$ cat src/rtl/operand_debounce.sv
// operand_debounce: synchronise and per-bit debounce two raw pad vectors into clean operands (DEBOUNCE_BYPASS_EN skips the debounce counters)
module operand_debounce #(
  parameter int WIDTH           = 8,
  parameter int SYNC_STAGES     = 2,
  parameter int DEBOUNCE_CYCLES = 16
) (
  input  logic             clk,
  input  logic             rst_n,
  input  logic             ena,
  input  logic [WIDTH-1:0] a_raw,
  input  logic [WIDTH-1:0] b_raw,
  output logic [WIDTH-1:0] a_clean,
  output logic [WIDTH-1:0] b_clean,
  output logic             upd,
  output logic             busy
);
  localparam int N = 2 * WIDTH;
  logic [N-1:0] r_sync [SYNC_STAGES];
  logic [N-1:0] w_s;
  logic [N-1:0] r_clean;
  logic [N-1:0] w_flip;
  logic         r_upd;
  assign w_s     = r_sync[SYNC_STAGES-1];
  assign a_clean = r_clean[WIDTH-1:0];
  assign b_clean = r_clean[N-1:WIDTH];
  assign upd     = r_upd;
  // Synchroniser chain keeps shifting regardless of ena
  always_ff @(posedge clk or negedge rst_n)
    if (!rst_n)
      for (int k = 0; k < SYNC_STAGES; k++) r_sync[k] <= '0;
    else begin
      r_sync[0] <= {b_raw, a_raw};
      for (int k = 1; k < SYNC_STAGES; k++) r_sync[k] <= r_sync[k-1];
    end
`ifdef DEBOUNCE_BYPASS_EN
  assign w_flip = w_s ^ r_clean;
  assign busy   = 1'b0;
  // Clean follows the synchronised input directly while enabled
  always_ff @(posedge clk or negedge rst_n)
    if (!rst_n) begin
      r_clean <= '0;
      r_upd   <= 1'b0;
    end else begin
      r_upd <= ena && |w_flip;
      if (ena) r_clean <= w_s;
    end
`else
  localparam int CW = $clog2(DEBOUNCE_CYCLES + 1);
  localparam logic [CW-1:0] LAST = CW'(DEBOUNCE_CYCLES - 1);
  logic [CW-1:0] r_cnt     [N];
  logic [CW-1:0] w_cnt_nxt [N];
  logic [N-1:0]  w_cnting;
  logic          r_busy;
  assign busy = r_busy;
  // Per bit: a match clears the count, a mismatch reaching LAST flips clean, otherwise count up
  always_comb begin
    w_flip   = '0;
    w_cnting = '0;
    for (int i = 0; i < N; i++) begin
      w_flip[i]    = (w_s[i] != r_clean[i]) && (r_cnt[i] == LAST);
      w_cnt_nxt[i] = (w_s[i] == r_clean[i] || w_flip[i]) ? '0 : r_cnt[i] + CW'(1);
      w_cnting[i]  = w_cnt_nxt[i] != '0;
    end
  end
  // Counters, clean outputs and busy advance only while enabled; upd is a one-cycle strobe
  always_ff @(posedge clk or negedge rst_n)
    if (!rst_n) begin
      for (int i = 0; i < N; i++) r_cnt[i] <= '0;
      r_clean <= '0;
      r_upd   <= 1'b0;
      r_busy  <= 1'b0;
    end else begin
      r_upd <= ena && |w_flip;
      if (ena) begin
        for (int i = 0; i < N; i++) r_cnt[i] <= w_cnt_nxt[i];
        r_clean <= r_clean ^ w_flip;
        r_busy  <= |w_cnting;
      end
    end
`endif
endmodule

$ cat config.mk
export PLATFORM = ihp-sg13g2
export DESIGN_NAME = operand_debounce
export DESIGN_NICKNAME = d
export VERILOG_FILES = /design/src/rtl/operand_debounce.sv
export SDC_FILE = /design/constraint.sdc
export NUM_CORES = 1
export LEC_CHECK = 0
export ABC_CLOCK_PERIOD_IN_PS = 3690
export BUFFER_PORTS_ARGS = -buffer_cell sg13g2_buf_2
export CORE_MARGIN = 18
export CORE_UTILIZATION = 28
export DETAILED_ROUTE_END_ITERATION = 8
export PLACE_DENSITY = 0.4
export SETUP_SLACK_MARGIN = 0.5
export SKIP_CTS_REPAIR_TIMING = 1
export SLEW_MARGIN = 30
export SYNTH_ARGS = -nofsm -noshare
export SYNTH_HDL_FRONTEND = slang
export SYNTH_SLANG_ARGS = --single-unit
$ cat constraint.sdc
create_clock -name clk -period 3.69 [get_ports clk]
set_clock_uncertainty 0.15 [all_clocks]
set_input_delay 0.738 -clock clk [delete_from_list [all_inputs] [get_ports clk]]
set_output_delay 0.738 -clock clk [all_outputs]
set_load 0.02 [all_outputs]
### Word-level counts from Yosys, hierarchy flattened

Index checks and enable logic that the tools add are counted.

* add/sub/neg operators: 16
* equality and inequality tests: 48
* muxes and demuxes: 16
* bitwise gates (word level): 1
* reductions and logical operators: 51

Operators by type and width (number)
* $add A5 B1 Y5 const B: 16
* $eq A5 B4 Y1 const B: 16
* $mux W5: 16
* $reduce_bool A5 Y1: 16
* $reduce_or A16 Y1: 2
* $logic_and A1 B1 Y1: 17
* $eq A1 B1 Y1: 16
* $logic_or A1 B1 Y1: 16
* $ne A1 B1 Y1: 16
* $xor A16 B16 Y16: 1

* flip-flop bits (word level): 130
* input port bits: 19
* output and inout bits: 18
* word-level logic and storage cells: 153

### Logic depth before layout (Yosys ltp)

Gate-level depths: netlist of the first run.

* word-level depth: 6
* mapped depth: 8

### Worst setup path after synthesis of the first run

OpenSTA, ideal clock, no wires.

* kind: input -> register
* start point: in ena
* end point: reg r_cnt[73] in the netlist's numbering
* setup time: 117 ps
* arrival: 1381 ps
* required time: 3423 ps
* path slack: 2042 ps
* cell stages on the path: 6
* path buffers: 3
* cell sequence: buf_8 -> inv_1 -> buf_1 -> buf_1 -> nor4_1 -> a21o_1

RTL lines
* start: declaration: RTL line 9 `input logic ena,`
* end: declaration: RTL line 50 `logic [CW-1:0] r_cnt [N];`

==> results.sh, run 1 <==
export IMPL_outcome="finished with violations"
export IMPL_violations="max-fanout violations"
export IMPL_grt_setup_unrepaired="false"
export IMPL_timing_final_hold_violations=0
export IMPL_pin_count=37
export IMPL_synth_area_top_cells="sg13g2_dfrbpq_1 (57%), sg13g2_xnor2_1 (5.4%), sg13g2_o21ai_1 (3.9%)"
export IMPL_cp_slowest_cell="sg13g2_mux2_1"
export IMPL_worstRegToRegCells=6
export IMPL_yosys_cell_types_count=31
export IMPL_top_count_cell_post_synth="sg13g2_dfrbpq_1"
export IMPL_use_metal4_pct=0.0392
export IMPL_worstSetupStartpoint="ena"
export IMPL_drv_max_cap_violation_count=0
export IMPL_maximum_number_of_pins_on_one_net_before_global_route_repair=17
export IMPL_maxClockFrequency_mhz=594
export IMPL_synthCells=598
export IMPL_worst_slew_pin_transition_ps=407
export IMPL_firstDrtPassIters=4
export IMPL_initial_core_util_pct=28.6
export IMPL_ctsLongestPathBuffers=3
export IMPL_timing_critical_path_to="r_clean[1]"
export IMPL_grt_antenna_before_repair=0
export IMPL_ws_path_type="input pin to register"
export IMPL_worst_setup_path_start_kind="input pin"
export IMPL_io_buffer_count=36
export IMPL_path_cells="buf_2 > inv_1 > buf_1 > buf_1 > buf_1 > nor3_1 > mux2_1"
export IMPL_synthesis_yosys_warnings=1
export IMPL_finalWorstPathRequiredPeriod_ps=1680
export IMPL_drt_vias_per_instance=6.57
export IMPL_pins_over_their_fanout_limit=1
export IMPL_synth_cells_most_frequent="sg13g2_dfrbpq_1 (130), sg13g2_nand2_1 (56), sg13g2_o21ai_1 (48)"
export IMPL_largest_stage_delay_on_the_critical_path_ps=190
export IMPL_worstSetupEndpointType="register"
export IMPL_grt_first_pass_wirelength_mm=32.1
export IMPL_syn_num_nets=617
export IMPL_dp_cells=652
export IMPL_cts_max_level=5
export IMPL_dieWidth_um=236
export IMPL_pre_cts_ws_ps=1580
export IMPL_critical_path_top_cell_by_count="sg13g2_buf_1"
export IMPL_grt_use_metal3_pct=8.69
export IMPL_hp_class="register to register"
export IMPL_power_consumption_mw=4.18
export IMPL_syn_avg_cell_area_um2=18.7
export IMPL_grt_overflow=0
export IMPL_postLayoutCoreUtil_pct=33.4
export IMPL_globalRouteTotalUtil_pct=5.04
export IMPL_worst_skew_pair_late_latency_ps=380
export IMPL_finalNonFillerCells=703
export IMPL_nets=722
export IMPL_drc=0
export IMPL_ant_nets=0
export IMPL_synthesis_area_um2=11200
export IMPL_ys_seq_elements=130
export IMPL_post_detail_place_hpwl_mm=15.3
export IMPL_critical_path_reg2reg_startpoint="r_clean[10]"
export IMPL_std_cell_rows=52
export IMPL_globalRoute_busiestLayer="Metal2"
export IMPL_ff2ff_setup_slack_ps=2100
export IMPL_metal2_usage_pct=11.7
export IMPL_first_global_vias=4803
export IMPL_netlist_area_leader_share_pct=56.9
export IMPL_floorplan_die_area_um2=55600
export IMPL_die_height_um=236
export IMPL_timing_final_crit_share_pct=45.6
export IMPL_tritoncts_num_sinks=130
export IMPL_finalWorstSetupSlack_ps=2010
export IMPL_areaGrowthSynthToFinish_pct=16.8
export IMPL_vias=4622
export IMPL_maxSlewHeadroom_pct=83.8
export IMPL_drive_gt1_share_pct=12.8
export IMPL_route_detailed_wl_per_inst_um=29.2
export IMPL_setup_violations_final=0
export IMPL_crit_reg2reg_capture="busy"
export IMPL_totalWireLength_mm=20.5
export IMPL_leakage_nw=1710
export IMPL_worst_setup_hold_path_clk_slew_ps=20
export IMPL_cp_required_ps=3790
export IMPL_multiInputGateArea_um2=4440
export IMPL_seqCellArea_um2=6370
export IMPL_fillCellCount=2526
export IMPL_post_synth_top_area_cell="sg13g2_dfrbpq_1"
export IMPL_finalMaxSlewViolations=0
export IMPL_tap_cells=0
export IMPL_final_weighted_congestion_in_routability_driven_placement=0.461
export IMPL_number_of_drc_markers_after_the_initial_detailed_route_iteration=147
export IMPL_num_antenna_cells=0
export IMPL_cts_root_buffer="sg13g2_buf_8"
export IMPL_numCtsBuffers=49
export IMPL_timing_critical_path_fanout_max=8
export IMPL_synth_yosys_seq_area_share_pct=56.9
export IMPL_synth_top_flop_cell="sg13g2_dfrbpq_1"
export IMPL_cts_tree="built"
export IMPL_design_core_area_um2=39200
export IMPL_power_per_standard_cell_area_nw_per_um2=320
export IMPL_total_negative_setup_slack_ps=0
export IMPL_worst_path_arrival_time_ps=1780
export IMPL_ir_worst_vdd_mv=6.18
==> worst min-delay path by stage <==
stage / from / to / slack (ps) / cells after the start
floorplan: r_sync[16] / w_s[0] / 30 / 0
finish: r_sync[27] / w_s[11] / 40 / 0
global placement: r_sync[19] / w_s[3] / 30 / 0
CTS: r_sync[27] / w_s[11] / 30 / 0
global route: r_sync[27] / w_s[11] / 20 / 0
detailed placement: r_sync[20] / w_s[4] / 30 / 0
==> critical path, delay by kind of cell <==
kind,cells,cell delay (ps)
buf+inv,5,690
mux,1,190
simple gates,1,170
==> cell usage in the layout, fill, tap and decap left out <==
| master | n |
|---|---|
| sg13g2_nand2_1 | 56 |
| sg13g2_inv_1 | 18 |
| sg13g2_mux2_2 | 1 |
| sg13g2_buf_16 | 16 |
| sg13g2_nand2b_1 | 3 |
| sg13g2_dfrbpq_1 | 130 |
| sg13g2_and2_1 | 6 |
| sg13g2_buf_1 | 42 |
| sg13g2_xor2_1 | 13 |
| sg13g2_nand3b_1 | 5 |
| sg13g2_xnor2_1 | 42 |
| sg13g2_buf_8 | 33 |
| sg13g2_a221oi_1 | 4 |
| sg13g2_nor2b_1 | 15 |
| sg13g2_nand4_1 | 18 |
| sg13g2_o21ai_1 | 48 |
| sg13g2_nor2_1 | 23 |
| sg13g2_or4_1 | 1 |
| sg13g2_nor4_2 | 1 |
| sg13g2_and4_1 | 1 |
| sg13g2_a22oi_1 | 12 |
| sg13g2_buf_2 | 37 |
| sg13g2_or2_1 | 5 |
| sg13g2_mux2_1 | 22 |
| sg13g2_nor4_1 | 6 |
| sg13g2_a21o_1 | 23 |
| sg13g2_inv_2 | 2 |
| sg13g2_nor3_1 | 47 |
| sg13g2_a21oi_1 | 44 |
| sg13g2_nand3_1 | 28 |
| sg13g2_and3_1 | 1 |
==> area by class of cell <==
class                   count  share of cell area (%)
inverters                  18                   0.778
repair buffers             79                    4.90
clock buffers              49                    11.5
clock inverters             2                  0.0833
multi-input cells         425                    34.0
flip-flops and latches    130                    48.7
==> where the power goes <==
group          internal, mW  switching [mW]
clock network          1.28           0.515
logic                0.0942           0.135
registers              2.06          0.0874
total                  3.44           0.738
==> through the flow <==
stage / hold WS [ps] / area (µm²)
global route: 19.6 / 13100
floorplan: 33.6 / 11200
detailed placement: 34.2 / 11500
finish: 36.4 / 13100
global placement: 33.7 / 11500
CTS: 34.5 / 13100
==> per-layer routing <==
layer   vias up  wire length (µm)  share of wire, %
Metal5        -                14             0.068
Metal4        6               190              0.92
Metal3       46              9800                48
Metal1     2428                 -                 -
Metal2     2142             10500                51
==> flip-flops by register name, indices dropped and copies added (netlist names) <==
| register | count |
|---|---|
| busy | 1 |
| r_clean | 16 |
| r_cnt | 80 |
| r_sync | 16 |
| upd | 1 |
| w_s | 16 |
==> logic make-up after synthesis <==
| logic type | Yosys count | synth area share [%] |
|---|---|---|
| simple gates | 216 | 17.0 |
| mux | 23 | 3.75 |
| flops | 130 | 56.9 |
| buf+inv | 43 | 3.41 |
| compound gates | 131 | 11.8 |
| xor+xnor | 55 | 7.14 |
No activity file was read; power rests on OpenSTA's default activity.
==> run 2, diff against run 1 <==
Settings changed: ABC_CLOCK_PERIOD_IN_PS 3690 to 1500, PLACE_DENSITY 0.4 to 0.41.
Clock period 3.69 ns to 1.5 ns, I/O delays scaled along.
==> run 2 against run 1 <==
Effect of this change: the run still ends with max-fanout violations unresolved; register-to-register slack worse by 1900 ps; count of clock-buffer cells in the layout up 8; die area unchanged.
==> results.sh, run 2 (synthesized netlist as in run 1, its figures left out) <==
export IMPL_ir_worst_vdd_mv=50.8
export IMPL_critical_path_n_buffers_inverters=1
export IMPL_critical_path_top_delay_family="simple AND/OR/NAND/NOR gates"
export IMPL_drc=0
export IMPL_power_consumption_mw=10.6
export IMPL_design_core_area_um2=39200
export IMPL_grt_overflow=0
export IMPL_cts_max_level=5
export IMPL_worst_slew_pin_transition_ps=257
export IMPL_drv_max_cap_violation_count=0
export IMPL_ws_path_type="register to register"
export IMPL_largest_stage_delay_on_the_critical_path_ps=210
export IMPL_finalNonFillerCells=840
export IMPL_vias=5086
export IMPL_totalWireLength_mm=22.6
export IMPL_power_net_switching_mw=1.93
export IMPL_worst_setup_hold_path_clk_slew_ps=20
export IMPL_ant_nets=0
export IMPL_globalRouteTotalUtil_pct=5.25
export IMPL_leakage_nw=1610
export IMPL_internal_power_mw=8.69
export IMPL_multiInputGateArea_um2=4770
export IMPL_grt_first_pass_wirelength_mm=33.3
export IMPL_fillCellCount=2427
export IMPL_total_negative_setup_slack_ps=0
export IMPL_violations="max-fanout violations"
export IMPL_maximum_number_of_pins_on_one_net_before_global_route_repair=17
export IMPL_cp_slowest_cell="sg13g2_xnor2_1"
export IMPL_drive_gt1_share_pct=32.4
export IMPL_grt_setup_unrepaired="true"
export IMPL_floorplan_die_area_um2=55600
export IMPL_finalWorstPathRequiredPeriod_ps=1310
export IMPL_ctsLongestPathBuffers=3
export IMPL_outcome="finished with violations"
export IMPL_tap_cells=0
export IMPL_post_detail_place_hpwl_mm=15.8
export IMPL_pin_count=37
export IMPL_worst_path_arrival_time_ps=1410
export IMPL_layout_commonest_cell="sg13g2_buf_1"
export IMPL_dieWidth_um=236
export IMPL_worst_setup_path_start_kind="register"
export IMPL_hp_class="register to register"
export IMPL_critical_path_top_cell_by_count="sg13g2_nor4_2"
export IMPL_timing_final_hold_violations=0
export IMPL_io_buffer_count=36
export IMPL_setup_violations_final=0
export IMPL_areaGrowthSynthToFinish_pct=36.2
export IMPL_maxClockFrequency_mhz=761
export IMPL_drt_vias_per_instance=6.05
export IMPL_nets=851
export IMPL_whs_ps=39.7
export IMPL_dp_cells=687
export IMPL_route_detailed_wl_per_inst_um=26.8
export IMPL_maxSlewHeadroom_pct=89.8
export IMPL_final_weighted_congestion_in_routability_driven_placement=0.464
export IMPL_path_cells="xnor2_1 > buf_1 > nor2b_1 > nor4_2 > nand4_1 > nor4_2 > a22oi_1"
export IMPL_finalMaxSlewViolations=0
export IMPL_cts_tree="built"
export IMPL_comb_power_share_pct=7.1
export IMPL_worstSetupEndpointType="register"
export IMPL_clock_power_share_pct=42.7
export IMPL_initial_core_util_pct=28.6
export IMPL_postLayoutCoreUtil_pct=38.9
export IMPL_max_flop_register="r_cnt"
export IMPL_timing_final_crit_share_pct=87.7
export IMPL_die_height_um=236
export IMPL_grt_antenna_before_repair=0
export IMPL_firstDrtPassIters=6
export IMPL_std_cell_rows=52
export IMPL_first_global_vias=4955
export IMPL_cts_root_buffer="sg13g2_buf_8"
export IMPL_number_of_drc_markers_after_the_initial_detailed_route_iteration=226
export IMPL_netSwitchingFraction_pct=18.2
export IMPL_timing_critical_path_fanout_max=5
export IMPL_worst_skew_pair_late_latency_ps=370
export IMPL_layout_common_cells="sg13g2_buf_1 (106), sg13g2_dfrbpq_2 (70), sg13g2_buf_8 (63), sg13g2_dfrbpq_1 (60), sg13g2_buf_2 (59)"
export IMPL_pwr_share_seq_pct=50.2
export IMPL_power_per_standard_cell_area_nw_per_um2=697
export IMPL_numCtsBuffers=49
export IMPL_number_of_flip_flops_in_the_largest_register=80
export IMPL_cp_required_ps=1590
export IMPL_pins_over_their_fanout_limit=1
export IMPL_tritoncts_num_sinks=130
export IMPL_seqCellArea_um2=6500
export IMPL_num_antenna_cells=0
-- run 2: cell types whose count changed in the layout (fill, tap and decap cells not counted), sizes merged --
cell	delta
buf	+121
dlygate4sd3	+16
-- run 2: worst paths after layout --
kind | endpoint | from | cells after the start | slack (ps)
max in group asynchronous | r_sync[21] | rst_n | 3 | 690
worst max-delay path | busy | r_clean[1] | 7 | 190
min in group asynchronous | r_sync[31] | rst_n | 1 | 90
worst max register to register | busy | r_clean[1] | 7 | 190
worst min-delay path | w_s[6] | r_sync[22] | 0 | 40
worst min register to register | w_s[6] | r_sync[22] | 0 | 40
-- run 2: layer usage --
| metal | wire [µm] | global-route usage, % | up-vias | part of all wire, % |
|---|---|---|---|---|
| Metal1 | - | - | 2704 | - |
| Metal3 | 9740 | 8.54 | 78 | 43 |
| Metal4 | 438 | 0 | 0 | 1.9 |
| Metal5 | 0 | 0 | - | 0 |
| Metal2 | 12400 | 12.9 | 2304 | 55 |
-- run 2: stage by stage --
stage / instance area (µm²) / setup slack (ps)
2_1_floorplan: 11600 / 305
4_1_cts: 13700 / 85.8
3_3_place_gp: 12100 / 126
3_5_place_dp: 12100 / 82.4
5_1_grt: 15200 / 102
6_report: 15200 / 185
-- run 2: power by group through the flow --
stage	Clock, mW	Sequential, mW	Combinational [mW]
2_1_floorplan	0	5.25	0.462
3_3_place_gp	0	5.31	0.620
3_5_place_dp	0	5.32	0.624
4_1_cts	4.61	5.29	0.627
5_1_grt	4.80	5.36	0.842
6_report	4.54	5.33	0.754
-- run 2: layout make-up --
type / count / share of cell area (%)
clock buffer: 57 / 10.2
clock inverter: 2 / 0.0714
multi-input combinational: 425 / 31.3
timing repair buffer: 208 / 15.0
inverter: 18 / 0.750
sequential: 130 / 42.6
-- run 2: worst register-to-register path, stage by stage, from the launching register on --
cell and delay, ps:
sg13g2_dfrbpq_2 190, sg13g2_xnor2_1 210, sg13g2_buf_1 130, sg13g2_nor2b_1 40
sg13g2_nor4_2 110, sg13g2_nand4_1 170, sg13g2_nor4_2 120, sg13g2_a22oi_1 80
==> run 3, diff against run 2 <==
Settings changed: PLACE_DENSITY 0.41 to 0.47.
==> run 3 against run 2 <==
Effect of this change: the flow still finishes with violations (max-fanout violations); final area increased by 2.3%; global-route usage decreased by 0.12 points; maximum frequency decreased by 0.76%; worst setup slack got worse by 10 ps; critical path type unchanged.
==> results.sh, run 3 (synthesized netlist as in run 1, its figures left out) <==
export IMPL_outcome="finished with violations"
export IMPL_violations="max-fanout violations"
export IMPL_timing_critical_path_fanout_max=5
export IMPL_timing_final_hold_violations=0
export IMPL_post_detail_place_hpwl_mm=15.9
export IMPL_io_buffer_count=36
export IMPL_drc=0
export IMPL_nets=871
export IMPL_multiInputGateArea_um2=4790
export IMPL_grt_antenna_before_repair=0
export IMPL_design_core_area_um2=39200
export IMPL_drv_max_cap_violation_count=0
export IMPL_grt_setup_unrepaired="true"
export IMPL_floorplan_die_area_um2=55600
export IMPL_layout_commonest_cell="sg13g2_buf_1"
export IMPL_firstDrtPassIters=4
export IMPL_routed_wl_metal3_mm=9.43
export IMPL_grt_overflow=0
export IMPL_routed_wl_metal4_um=915
export IMPL_number_of_flip_flops_in_the_largest_register=80
export IMPL_setup_violations_final=0
export IMPL_areaGrowthSynthToFinish_pct=39.3
export IMPL_pin_count=37
export IMPL_finalMaxSlewViolations=0
export IMPL_max_flop_register="r_cnt"
export IMPL_seqCellArea_um2=6500
export IMPL_cts_tree="built"
export IMPL_cts_root_buffer="sg13g2_buf_8"
export IMPL_numCtsBuffers=49
export IMPL_cts_max_level=5
export IMPL_fillCellCount=2399
export IMPL_worst_skew_pair_late_latency_ps=360
export IMPL_power_per_standard_cell_area_nw_per_um2=678
export IMPL_cp_required_ps=1580
export IMPL_total_negative_setup_slack_ps=0
export IMPL_worst_slew_pin_transition_ps=228
export IMPL_final_weighted_congestion_in_routability_driven_placement=0.462
export IMPL_drt_vias_per_instance=6.01
export IMPL_ctsLongestPathBuffers=3
export IMPL_die_height_um=236
export IMPL_dieWidth_um=236
export IMPL_detailed_place_area_um2=12200
export IMPL_totalWireLength_mm=22.5
export IMPL_ant_nets=0
export IMPL_layout_common_cells="sg13g2_buf_1 (126), sg13g2_dfrbpq_2 (75), sg13g2_buf_8 (73), sg13g2_dfrbpq_1 (55), sg13g2_o21ai_1 (48)"
export IMPL_maxClockFrequency_mhz=755
export IMPL_power_consumption_mw=10.6
export IMPL_finalWorstPathRequiredPeriod_ps=1320
export IMPL_grt_first_pass_wirelength_mm=32.9
export IMPL_postLayoutCoreUtil_pct=39.8
export IMPL_maxSlewHeadroom_pct=90.9
export IMPL_drive_gt1_share_pct=32.4
export IMPL_maximum_number_of_pins_on_one_net_before_global_route_repair=17
export IMPL_vias=5147
export IMPL_ws_path_type="register to register"
export IMPL_fin_area_um2=15600
export IMPL_num_antenna_cells=0
export IMPL_dp_cells=682
export IMPL_first_global_vias=4942
export IMPL_finalNonFillerCells=857
export IMPL_initial_core_util_pct=28.6
export IMPL_route_layer_metal2_wl_mm=12.2
export IMPL_worst_setup_hold_path_clk_slew_ps=20
export IMPL_worstSetupEndpointType="register"
export IMPL_leakage_nw=1600
export IMPL_pins_over_their_fanout_limit=1
export IMPL_tritoncts_num_sinks=130
export IMPL_pre_cts_ws_ps=81.0
export IMPL_worst_path_arrival_time_ps=1410
export IMPL_worst_setup_path_start_kind="register"
export IMPL_std_cell_rows=52
export IMPL_whs_ps=37.7
export IMPL_hp_class="register to register"
export IMPL_globalRouteTotalUtil_pct=5.13
export IMPL_tap_cells=0
export IMPL_timing_final_crit_share_pct=88.3
export IMPL_finalWorstSetupSlack_ps=175
export IMPL_top_routing_layer_in_use="Metal5"
export IMPL_number_of_drc_markers_after_the_initial_detailed_route_iteration=300
export IMPL_route_detailed_wl_per_inst_um=26.3
export IMPL_ir_worst_vdd_mv=13.6
run 3: final cells by class:
type / instances / share of cell area [%]
flip-flops and latches: 130 / 41.7
multi-input cells: 425 / 30.7
repair buffers: 228 / 16.8
clock buffers: 54 / 9.88
inverters: 18 / 0.757
clock inverters: 2 / 0.0698
run 3: worst paths after layout:
check                           depth (start not counted)    endpoint  startpoint  slack [ps]
worst max-delay path                                    7        busy  r_clean[0]         180
worst min-delay path                                    0      w_s[7]  r_sync[23]          40
worst max register to register                          7        busy  r_clean[0]         180
worst min register to register                          0      w_s[7]  r_sync[23]          40
max in group asynchronous                               4   r_cnt[16]       rst_n         770
min in group asynchronous                               1  r_sync[18]       rst_n          70
run 3: worst max-delay path, stage by stage (launching register included):
cell,delay [ps]
sg13g2_dfrbpq_2,190
sg13g2_xnor2_1,120
sg13g2_buf_2,130
sg13g2_inv_4,40
sg13g2_a221oi_1,160
sg13g2_nand4_1,170
sg13g2_nor4_2,160
sg13g2_a22oi_1,80
run 3: per-layer routing:
| layer | vias up | global-route usage (%) |
|---|---|---|
| Metal3 | 106 | 8.31 |
| Metal1 | 2740 | - |
| Metal4 | 2 | 0.0549 |
| Metal2 | 2299 | 12.6 |
| Metal5 | - | 0 |
run 3: report_power, final:
part / internal [mW] / switching, mW
registers: 5.13 / 0.216
clock network: 3.20 / 1.26
logic: 0.372 / 0.395
total: 8.69 / 1.87
